$ cat config.mk
export PLATFORM = ihp-sg13g2
export DESIGN_NAME = zero_count_sequencer
export DESIGN_NICKNAME = d
export VERILOG_FILES = /design/src/rtl/zero_count_sequencer_pkg.sv /design/src/rtl/ZeroCounter.sv /design/src/rtl/zero_count_sequencer.sv
export SDC_FILE = /design/constraint.sdc
export NUM_CORES = 1
export LEC_CHECK = 0
export BUFFER_PORTS_ARGS = -buffer_cell sg13g2_buf_2
export CORE_UTILIZATION = 29
export DETAILED_ROUTE_END_ITERATION = 8
export GPL_TIMING_DRIVEN = 0
export MAX_ROUTING_LAYER = Metal4
export PLACE_DENSITY = 0.53
export SYNTH_ARGS = -nofsm -noshare
export SYNTH_HDL_FRONTEND = slang
export SYNTH_HIERARCHICAL = 1
export SYNTH_SLANG_ARGS = --single-unit
$ cat constraint.sdc
create_clock -name clk -period 3.2 [get_ports clk]
set_input_delay 0.64 -clock clk [delete_from_list [all_inputs] [get_ports clk]]
set_output_delay 0.64 -clock clk [all_outputs]
set_load 0.005 [all_outputs]
$ cat src/rtl/zero_count_sequencer_pkg.sv
// Shared constants and helpers for the multi-cycle zero-count engine.
`ifndef ZCS_CLOG2
`define ZCS_CLOG2(x) (((x) <= 1) ? 1 : $clog2(x))
`endif

package zero_count_sequencer_pkg;
   localparam logic [1:0] IDLE = 2'd0;
   localparam logic [1:0] RUN  = 2'd1;
   localparam logic [1:0] DONE = 2'd2;

   function automatic int num_chunks(input int op_w, input int chunk_w);
      return op_w / chunk_w;
   endfunction

   function automatic int idx_width(input int n);
      return `ZCS_CLOG2(n);
   endfunction
endpackage

$ cat src/rtl/ZeroCounter.sv
// Combinational count of 0 bits in a WIDTH-bit word.
module ZeroCounter #(
   parameter int WIDTH = 16,
   localparam int CW   = `ZCS_CLOG2(WIDTH + 1)
) (
   input  logic [WIDTH-1:0] din,
   output logic [CW-1:0]    count
);
   always_comb begin
      count = '0;
      for (int i = 0; i < WIDTH; i++)
         count = count + CW'(~din[i]);
   end
endmodule

$ cat src/rtl/zero_count_sequencer.sv
// Streams a wide operand through one narrow ZeroCounter, one chunk per cycle,
// accumulating into a saturating result register.
module zero_count_sequencer
   import zero_count_sequencer_pkg::*;
#(
   parameter int OP_WIDTH    = 64,
   parameter int CHUNK_WIDTH = 16,
   parameter int RES_WIDTH   = 16
) (
   input  logic                 clk,
   input  logic                 rst,
   input  logic                 start,
   input  logic                 acc,
   input  logic                 abort,
   input  logic [OP_WIDTH-1:0]  operand,
   output logic                 busy,
   output logic                 done,
   output logic [RES_WIDTH-1:0] result,
   output logic                 sat
);
   localparam int NUM_CHUNKS = num_chunks(OP_WIDTH, CHUNK_WIDTH);
   localparam int IDX_W      = idx_width(NUM_CHUNKS);
   localparam int ZC_W       = `ZCS_CLOG2(CHUNK_WIDTH + 1);
   localparam logic [IDX_W-1:0]     LAST_IDX = IDX_W'(NUM_CHUNKS - 1);
   localparam logic [RES_WIDTH-1:0] MAXV     = '1;

   logic [1:0]           state;
   logic [OP_WIDTH-1:0]  shreg;
   logic [IDX_W-1:0]     idx;
   logic [RES_WIDTH-1:0] sum;
   logic                 op_sat;
   logic [ZC_W-1:0]      zc;
   logic [RES_WIDTH:0]   raw;
   logic                 clamp;
   logic [RES_WIDTH-1:0] sum_nxt;
   logic                 accept;

   ZeroCounter #(.WIDTH(CHUNK_WIDTH)) u_zc (
      .din   (shreg[CHUNK_WIDTH-1:0]),
      .count (zc)
   );

   // One extra bit on the add exposes the carry that triggers clamping.
   always_comb begin
      raw     = {1'b0, sum} + (RES_WIDTH+1)'(zc);
      clamp   = raw[RES_WIDTH];
      sum_nxt = clamp ? MAXV : raw[RES_WIDTH-1:0];
   end

   assign accept = start && (state == IDLE || state == DONE);
   assign busy   = (state == RUN);
   assign done   = (state == DONE);

   always_ff @(posedge clk or posedge rst) begin
      if (rst) begin
         state  <= IDLE;
         shreg  <= '0;
         idx    <= '0;
         sum    <= '0;
         op_sat <= 1'b0;
         result <= '0;
         sat    <= 1'b0;
      end else if (state == RUN) begin
         if (abort) begin
            state <= IDLE;
         end else begin
            sum    <= sum_nxt;
            shreg  <= shreg >> CHUNK_WIDTH;
            idx    <= idx + 1'b1;
            op_sat <= op_sat | clamp;
            if (idx == LAST_IDX) begin
               result <= sum_nxt;
               sat    <= sat | op_sat | clamp;
               state  <= DONE;
            end
         end
      end else if (accept) begin
         // DONE accepts exactly like IDLE so back-to-back issue needs no gap.
         shreg  <= operand;
         idx    <= '0;
         sum    <= acc ? result : '0;
         op_sat <= 1'b0;
         if (!acc) sat <= 1'b0;
         state  <= RUN;
      end else begin
         state <= IDLE;
      end
   end
endmodule

==> results of run 1 <==
routing by layer:
layer	wire (um)	share of wire (%)	track usage (%)	vias to the layer above
Metal1	-	-	-	2856
Metal2	14000	55	17.3	2542
Metal3	10900	42	10.4	110
Metal4	728	2.8	0.296	0
Metal5	0	0	-	-
worst max-delay path, delay by kind of cell, from the launching register on:
family,cells,cell delay (ns)
buffers and inverters,9,0.97
AOI/OAI and AO/OA,6,0.75
xor gates and xnor gates,4,0.59
and+or+nand+nor,5,0.53
DFF,1,0.20
flip-flops by register name, indices dropped and copies added (netlist names):
name    cells
idx         2
op_sat      1
result     16
sat         1
shreg      64
state       2
sum        16
stage by stage:
step / hold slack [ns] / utilization (%) / std cells
final: 0.280 / 36.9 / 898
after global routing: 0.299 / 36.9 / 898
after CTS: 0.283 / 36.0 / 877
after detailed placement: 0.275 / 32.9 / 814
after global placement: 0.271 / 31.8 / 762
after floorplan: 0.262 / - / 675
kinds of logic (layout without fill, tap and decap cells):
family	after synthesis	after routing	share of synthesized area (%)
AO/OA/AOI/OAI	214	214	20.4
XOR/XNOR	33	33	4.65
AND/OR/NAND/NOR	232	232	19.9
multiplexers	6	6	1.07
flip-flops	102	102	48.5
buffers and inverters	88	311	5.45
area by class of cell:
class	instances	area (um^2)
fill	2271	22000
timing repair buffer	198	1700
clock inverter	10	54.4
multi-input combinational	485	4800
inverter	44	240
clock buffer	17	749
sequential	102	5010
buffer	42	321
timing repair:
action / in CTS / in global routing
gates resized for setup: 2 / 27
pin swaps: 11 / 51
gates cloned: 0 / 0
setup endpoints to repair: 34 / 34
setup buffers: 37 / 30
layout by cell type, fill, tap and decap left out, drive strengths merged, types with 7 or more instances in the layout:
cell / netlist / layout
xor2: 7 / 7
o21ai: 100 / 100
a22oi: 12 / 12
nand3: 25 / 25
nor2: 27 / 27
a21oi: 73 / 73
nand2: 67 / 67
xnor2: 26 / 26
nor4: 9 / 9
a21o: 10 / 10
inv: 44 / 54
and2: 64 / 64
a221oi: 19 / 19
nand2b: 7 / 7
dfrbpq: 102 / 102
buf: 44 / 257
worst paths after layout:
path / start / end / slack, ns / cells past startpoint
max: shreg[3] / sum[3] / 0.03 / 24
min: shreg[23] / shreg[23] / 0.28 / 2
max reg2reg: shreg[3] / sum[3] / 0.03 / 24
min reg2reg: shreg[23] / shreg[23] / 0.28 / 2
max in group asynchronous: rst / shreg[43] / 1.88 / 5
min in group asynchronous: rst / sum[7] / 0.93 / 4
==> run metrics, run 1 <==
area grow syn2layout 25.0%; top-count cell post-synth dfrbpq_1; Synth area leader dfrbpq_1; Die Y between 200 and 250 um; Tightest Pin Transition slightly above 0.3 ns; RSZ-0062 raised after global routing true; Post-Syn Area between 0.01 and 0.015 mm^2; initial antenna violation count 0; WL final about 26,000 um; dpl ws -0.388 ns; Final period util 99.2%; Ys Warns 4; final number of max-transition violations 0; net count after synthesis around 740; total global-route track usage a little under a tenth; tap cells 0; Total Nets Final about 960; FF+latch count, synth slightly above 100; final design area excluding fillers between 0.01 and 0.015 mm^2; Synth Instances approximately 680; Max FO, Critical Path 5; Max stage delay on crit path 0.20 ns; most frequent cells after synthesis 102 x dfrbpq_1, 100 x o21ai_1, 73 x a21oi_1; outcome finished with violations; crit path capture type flip-flop; share of cells above drive strength 1 15.8%; largest cells by area after synthesis dfrbpq_1 49%, o21ai_1 8.8%, a21oi_1 6.4%; n_diodes 0; Post-DP Area around 0.011 mm^2; Final WS setup approximately 0.025 ns; root cell of the clock tree buf_8; total global routing overflow 0; vias in the first global route ~5,600; DPL Wire Length roughly 20,000 um; Clk pin slew, worst setup/hold paths 0.03 ns; DRC Markers 0; GP Congestion around 0.6; DRT iter0 DRCs approximately 270; achievable frequency ~0.31 GHz; final setup fails 0; full die area ~0.05 mm^2; largest net degree at the start of global routing 17; IO Count 88; TNS Setup 0 ns; DR vias between 5,000 and 6,000; Max clock buf depth 2; post-DR wirelength/cell approximately 28 um; IO buf count 87; Layout Skew 0.0113 ns; slowest stage cell on the critical path dfrbpq_2; WS Path Type reg2reg; die width 223 um; CP Cell Sequence xnor2_1 -> xnor2_1 -> buf_2 -> buf_2 -> xnor2_1 -> buf_2 -> a21oi_1 -> nor4_2 -> nor3_2 -> nand3b_1 -> a22oi_1 -> xor2_1 -> buf_2 -> buf_1 -> buf_1 -> nor2_2 -> o21ai_1 -> buf_1 -> nand4_1 -> buf_4 -> o21ai_1 -> buf_2 -> o21ai_1 -> a221oi_1; Yosys cell types 31; Required @ worst endpoint around 3.4 ns; via/cell ratio just over 6; worst skew pair latency ~0.30 ns; sequential fraction of the synthesis area about half; post-route minimum period 3.17 ns; failing checks fanout limit; post-route ant nets 0; Worst slew margin around 90%; max-fanout violation count 1; clock buffer count from CTS 17; Avg Inst Size Synth about 15 um^2; CP dominant cell by count buf_2; CTS tree built; first-pass GRT wire length 38,900 um; CTS HTree Levels 4; Main synth FF type dfrbpq_1; Worst Path Arrival between 3 and 4 ns; critical path launch point type flip-flop; cts hold-fix bufs 0; initial core utilization between 20% and 30%; clock sink total ~100; Hold Path Class reg2reg; max cap viols 0; row count 49; final hold violation count 0; drt first pass iters 5; area share of the largest cell type after synthesis 48.5%; area of the core approximately 0.035 mm^2
Power of run 1 is left out: the tool's default activity adds up to more than one toggle a clock period on the data nets, which glitch-free logic cannot reach.
==> run 2, diff against run 1 <==
--- a/config.mk
+++ b/config.mk
@@ -13,5 +13,4 @@
 export PLACE_DENSITY = 0.53
 export SYNTH_ARGS = -nofsm -noshare
 export SYNTH_HDL_FRONTEND = slang
-export SYNTH_HIERARCHICAL = 1
 export SYNTH_SLANG_ARGS = --single-unit
==> run metrics, run 2 <==
Core Util, Final 36.2% (-0.78 points); n_diodes 0 (unchanged); largest cells by area after synthesis dfrbpq_1 47%, o21ai_1 7.3%, a21oi_1 6.9%; Max clock buf depth 2 (unchanged); final design area excluding fillers 0.0131 mm^2 (+1.7%); final hold violation count 0 (unchanged); Post-DP Area 0.0119 mm^2 (+3.8%); post-route minimum period 3.04 ns (-0.139 ns); final number of max-transition violations 0 (unchanged); row count 50 (+2.0%); Worst Path Arrival 3.20 ns (-0.13 ns); biggest regs shreg: 64 flops, result: 16 flops, sum: 16 flops; Yosys cell types 34 (+9.7%); Max stage delay on crit path 0.24 ns (+0.04 ns); worst skew pair latency 0.30 ns (about the same); WS Path Type reg2reg; failing checks fanout limit; Tightest Pin Transition 0.335 ns (+0.0257 ns); Metal2 WL 14,100 um (+0.86%); R2R Setup Slk 0.16 ns (+0.14 ns); R2R cell count 23 (-4.2%); total global routing overflow 0 (unchanged); max-fanout violation count 1 (unchanged); root cell of the clock tree buf_8; initial antenna violation count 0 (unchanged); GP Congestion 0.596 (-1.6%); IO buf count 87 (unchanged); Top reg by flops shreg; post-route ant nets 0 (unchanged); worst r2r src shreg[9]; total global-route track usage 9.38% (-0.032 points); drt first pass iters 4 (-1); Post-Syn Area 0.0107 mm^2 (+4.1%); full die area 0.0516 mm^2 (+3.4%); crit path capture type flip-flop; Required @ worst endpoint 3.36 ns (about the same); CP dominant cell by count buf_2; Clk pin slew, worst setup/hold paths 0.03 ns (about the same); most frequent cells after synthesis 102 x dfrbpq_1, 86 x o21ai_1, 81 x a21oi_1; RSZ-0062 raised after global routing true; CP Cell Sequence xnor2_1 -> buf_2 -> mux2_2 -> nor3_2 -> or4_1 -> buf_8 -> nor2_2 -> xor2_1 -> buf_1 -> nand3_1 -> and4_1 -> and4_2 -> a221oi_1 -> buf_2 -> nor2_1 -> a221oi_1 -> buf_2 -> buf_2 -> and4_1 -> buf_8 -> and3_1 -> o21ai_1 -> a221oi_1; hold_sp shreg[39]; clock sink total 102 (unchanged); critical path launch point type flip-flop; area grow syn2layout 22.1%; largest net degree at the start of global routing 17 (unchanged); Synth Instances 716 (+6.1%); Final period util 94.9% (-4.3 points); share of cells above drive strength 1 16.4% (+0.58 points); Max FO, Critical Path 5 (unchanged); area share of the largest cell type after synthesis 46.6% (-1.9 points); Stages on worst setup path 23 (-4.2%); reg2reg end sum[8]; Avg Inst Size Synth 15.0 um^2 (-1.9%); Total Nets Final 982 (+2.4%); area of the core 0.0362 mm^2 (+3.9%); first-pass GRT wire length 39,500 um (+1.6%); net count after synthesis 785 (+5.5%); sequential fraction of the synthesis area 46.6% (-1.9 points); commonest non-fill, non-tap cells in the layout 128 x buf_1, 102 x buf_2, 99 x dfrbpq_1, 86 x o21ai_1, 80 x a21oi_1; Ys Warns 1 (-3); Metal3 routed WL 11,300 um (+3.7%); Worst slew margin 86.7% (-1.0 points); via/cell ratio 6.01 (-2.0%); final setup fails 0 (unchanged); IO Count 88 (unchanged); Top delay family on crit path simple AND/OR/NAND/NOR gates; Layout Skew 0.00374 ns (-0.00754 ns); CTS tree built; Main synth FF type dfrbpq_1; WP buf/inv 7 (-2); max cap viols 0 (unchanged); slowest stage cell on the critical path or4_1; CTS HTree Levels 4 (unchanged); DRT iter0 DRCs 298 (+12%); outcome finished with violations; cts hold-fix bufs 0 (unchanged); DRC Markers 0 (unchanged); initial core utilization 29.6% (+0.059 points); vias in the first global route 5,816 (+3.2%); tap cells 0 (unchanged); DR vias 5,534 (+0.47%); FF+latch count, synth 102 (unchanged); post-DR wirelength/cell 28.3 um (-0.81%); top-count cell post-synth dfrbpq_1; worst hold stages 2 (unchanged); most common cell after layout, fill and taps aside buf_1; Worst Setup SP shreg[9]; Die Y 227 um (+1.7%); DPL Wire Length 20,300 um (+3.5%); die width 227 um (+1.7%); Metal4 Routed Length 646 um (-11%); Hold Path Class reg2reg; worst hold slack 0.282 ns (+0.00189 ns); clock buffer count from CTS 17 (unchanged); CP Capture Point sum[8]; achievable frequency 0.329 GHz (+4.6%); WL final 26,000 um (+1.7%); Synth area leader dfrbpq_1; max reg flops 64 (unchanged)
-- run 2: timing repair --
| action | 4_1_cts | 5_1_grt |
|---|---|---|
| resized for setup | 5 | 24 |
| pin swaps | 11 | 24 |
| setup endpoints to repair | 31 | 34 |
| setup buffers | 16 | 25 |
-- run 2: cells by family (layout without fill, tap and decap cells) --
family / count (synthesis) / count (layout) / synth area share (%)
buffers and inverters: 102 / 307 / 7.03
flip-flops: 102 / 102 / 46.6
AND/OR/NAND/NOR: 270 / 270 / 22.1
XOR/XNOR: 35 / 35 / 4.74
AO/OA/AOI/OAI: 199 / 199 / 18.1
multiplexers: 8 / 8 / 1.35
-- run 2: worst min-delay path by stage --
stage / to
after CTS: shreg[38]
final: shreg[39]
after detailed placement: shreg[38]
after global placement: shreg[40]
after global routing: shreg[38]
after floorplan: shreg[16]
-- run 2: cell type report --
type / instances / area, um^2
inverters: 42 / 229
repair buffers: 181 / 1520
plain buffers: 57 / 506
clock buffers: 17 / 749
fillers: 2415 / 23100
multi-input cells: 512 / 5030
clock inverters: 10 / 54.4
flip-flops and latches: 102 / 5000
-- run 2: per-layer routing --
layer	up-vias	part of all wire, %	GRT usage, %
Metal4	0	2.5	0
Metal2	2545	54	17.3
Metal1	2917	-	-
Metal5	-	0	-
Metal3	72	43	10.5
-- run 2: through the flow --
| step | setup TNS (ns) | std cells | setup WS, ns |
|---|---|---|---|
| finish | 0 | 921 | 0.164 |
| detailed placement | -3.46 | 857 | -0.263 |
| global placement | -27.94 | 803 | -0.313 |
| CTS | 0 | 900 | 0.0118 |
| global route | -0.0861 | 921 | -0.0300 |
| floorplan | 0 | 716 | 0.312 |
-- run 2: worst min-delay path, stage by stage, from the launching register on --
cell and delay [ns]:
dfrbpq_1 0.18, nand2_1 0.04, o21ai_1 0.04
Power of run 2 is left out for the same reason.
==> run 3, diff against run 2 <==
--- a/config.mk
+++ b/config.mk
@@ -8,7 +8,6 @@
 export BUFFER_PORTS_ARGS = -buffer_cell sg13g2_buf_2
 export CORE_UTILIZATION = 29
 export DETAILED_ROUTE_END_ITERATION = 8
-export GPL_TIMING_DRIVEN = 0
 export MAX_ROUTING_LAYER = Metal4
 export PLACE_DENSITY = 0.53
 export SYNTH_ARGS = -nofsm -noshare
==> run metrics, run 3 (synthesized netlist as in run 2, its figures left out) <==
Hold Path Class reg2reg; Final period util 95.1% (+0.24 points); clock sink total 102 (unchanged); final hold violation count 0 (unchanged); n_diodes 0 (unchanged); R2R Setup Slk 0.16 ns (about the same); achievable frequency 0.329 GHz (-0.25%); total global-route track usage 8.22% (-1.2 points); drt first pass iters 4 (unchanged); share of cells above drive strength 1 14.3% (-2.1 points); Hold EP shreg[22]; clock buffer count from CTS 17 (unchanged); initial core utilization 29.6% (unchanged); DRT iter0 DRCs 262 (-12%); via/cell ratio 5.94 (-1.2%); max cap viols 0 (unchanged); R2R cell count 19 (-17%); Metal3 routed WL 10,400 um (-7.4%); post-route ant nets 0 (unchanged); area of the core 0.0362 mm^2 (unchanged); critical path launch point type flip-flop; Worst Path Arrival 3.21 ns (about the same); Max FO, Critical Path 7 (+2); Tightest Pin Transition 0.390 ns (+0.0552 ns); dpl cells 817 (-4.7%); max reg flops 64 (unchanged); hold_sp shreg[22]; Required @ worst endpoint 3.36 ns (about the same); Layout Skew 0.00397 ns (+0.000224 ns); Max clock buf depth 2 (unchanged); failing checks fanout limit; Post-Layout Cell Count 854 (-7.3%); Top reg by flops shreg; initial antenna violation count 0 (unchanged); CTS tree built; post-route minimum period 3.04 ns (+0.00761 ns); max-fanout violation count 1 (unchanged); DRC Markers 0 (unchanged); largest net degree at the start of global routing 17 (unchanged); WL final 22,800 um (-12%); IO buf count 87 (unchanged); final number of max-transition violations 0 (unchanged); worst skew pair latency 0.30 ns (about the same); Metal2 WL 12,200 um (-13%); IO Count 88 (unchanged); vias in the first global route 5,317 (-8.6%); biggest regs shreg: 64 flops, result: 16 flops, sum: 16 flops; DPL Wire Length 18,100 um (-11%); worst hold stages 2 (unchanged); WS Path Type reg2reg; GP Congestion 0.599 (+0.44%); Total Nets Final 915 (-6.8%); tap cells 0 (unchanged); Metal4 Routed Length 154 um (-76%); crit path capture type flip-flop; die width 227 um (unchanged); final setup fails 0 (unchanged); outcome finished with violations; CTS HTree Levels 4 (unchanged); Clk pin slew, worst setup/hold paths 0.03 ns (about the same); reg2reg end sum[8]; Top Layer Used Metal4; commonest non-fill, non-tap cells in the layout 102 x dfrbpq_1, 90 x buf_2, 86 x o21ai_1, 81 x a21oi_1, 81 x buf_1; post-DR wirelength/cell 26.7 um (-5.4%); most common cell after layout, fill and taps aside dfrbpq_1; worst r2r src shreg[9]; first-pass GRT wire length 34,800 um (-12%); root cell of the clock tree buf_8; row count 50 (unchanged); total global routing overflow 0 (unchanged); full die area 0.0516 mm^2 (unchanged); DR vias 5,071 (-8.4%); Die Y 227 um (unchanged); # fillers 2,411 (-0.17%); Worst slew margin 84.5% (-2.2 points); area grow syn2layout 15.9%
## run 3: cell types whose count changed in the layout (fill, tap and decap cells not counted), moves of 3 or more
cell and change:
buf_2 -12, dfrbpq_1 +3, dfrbpq_2 -3, buf_1 -47, buf_8 -6
## run 3: worst max-delay path, stage by stage (launching register included)
cell	delay, ns
dfrbpq_1	0.21
xnor2_1	0.18
xnor2_1	0.16
xor2_1	0.16
buf_2	0.12
nor4_1	0.05
nor4_2	0.30
and2_2	0.21
nand3_1	0.09
and4_1	0.15
and4_1	0.13
a221oi_1	0.11
buf_2	0.13
nor2_1	0.04
a221oi_1	0.08
buf_1	0.15
and4_2	0.26
and3_1	0.16
o21ai_1	0.07
a221oi_1	0.12
## run 3: layer usage
layer / GRT usage [%] / vias up
Metal2: 14.4 / 2250
Metal5: - / -
Metal1: - / 2776
Metal3: 9.82 / 45
Metal4: 0 / 0
## run 3: worst max path at each step
stage	slack [ns]	to	startpoint
final	0.16	sum[8]	shreg[9]
after global routing	-0.006	sum[2]	shreg[9]
after CTS	0.05	sum[8]	shreg[7]
after detailed placement	0.07	sum[8]	shreg[7]
after global placement	0.15	sum[8]	shreg[7]
after floorplan	0.31	result[14]	shreg[7]
## run 3: repair_timing
action,in CTS,in global routing
resized for setup,0,6
endpoints found under the setup margin,0,33
hold buffers,0,0
setup buffers,0,10
## run 3: metrics by stage
stage / util, % / cell area [um^2] / setup TNS [ns] / hold WS (ns) / setup slack, ns
3_3_place_gp: 31.8 / 11500 / 0 / 0.272 / 0.152
6_report: 34.3 / 12400 / 0 / 0.280 / 0.156
2_1_floorplan: - / 10700 / 0 / 0.262 / 0.312
5_1_grt: 34.3 / 12400 / -0.0133 / 0.294 / -0.00601
4_1_cts: 34.0 / 12300 / 0 / 0.283 / 0.0473
3_5_place_dp: 31.8 / 11500 / 0 / 0.275 / 0.0656
## run 3: cell type report
cell class,instances,area (um^2),area share (%)
sequential,102,5000,40.2
multi-input combinational,512,4990,40.2
timing repair buffer,171,1400,11.3
clock buffer,17,749,6.03
inverter,42,229,1.84
clock inverter,10,54.4,0.438
Power of run 3 is left out for the same reason.
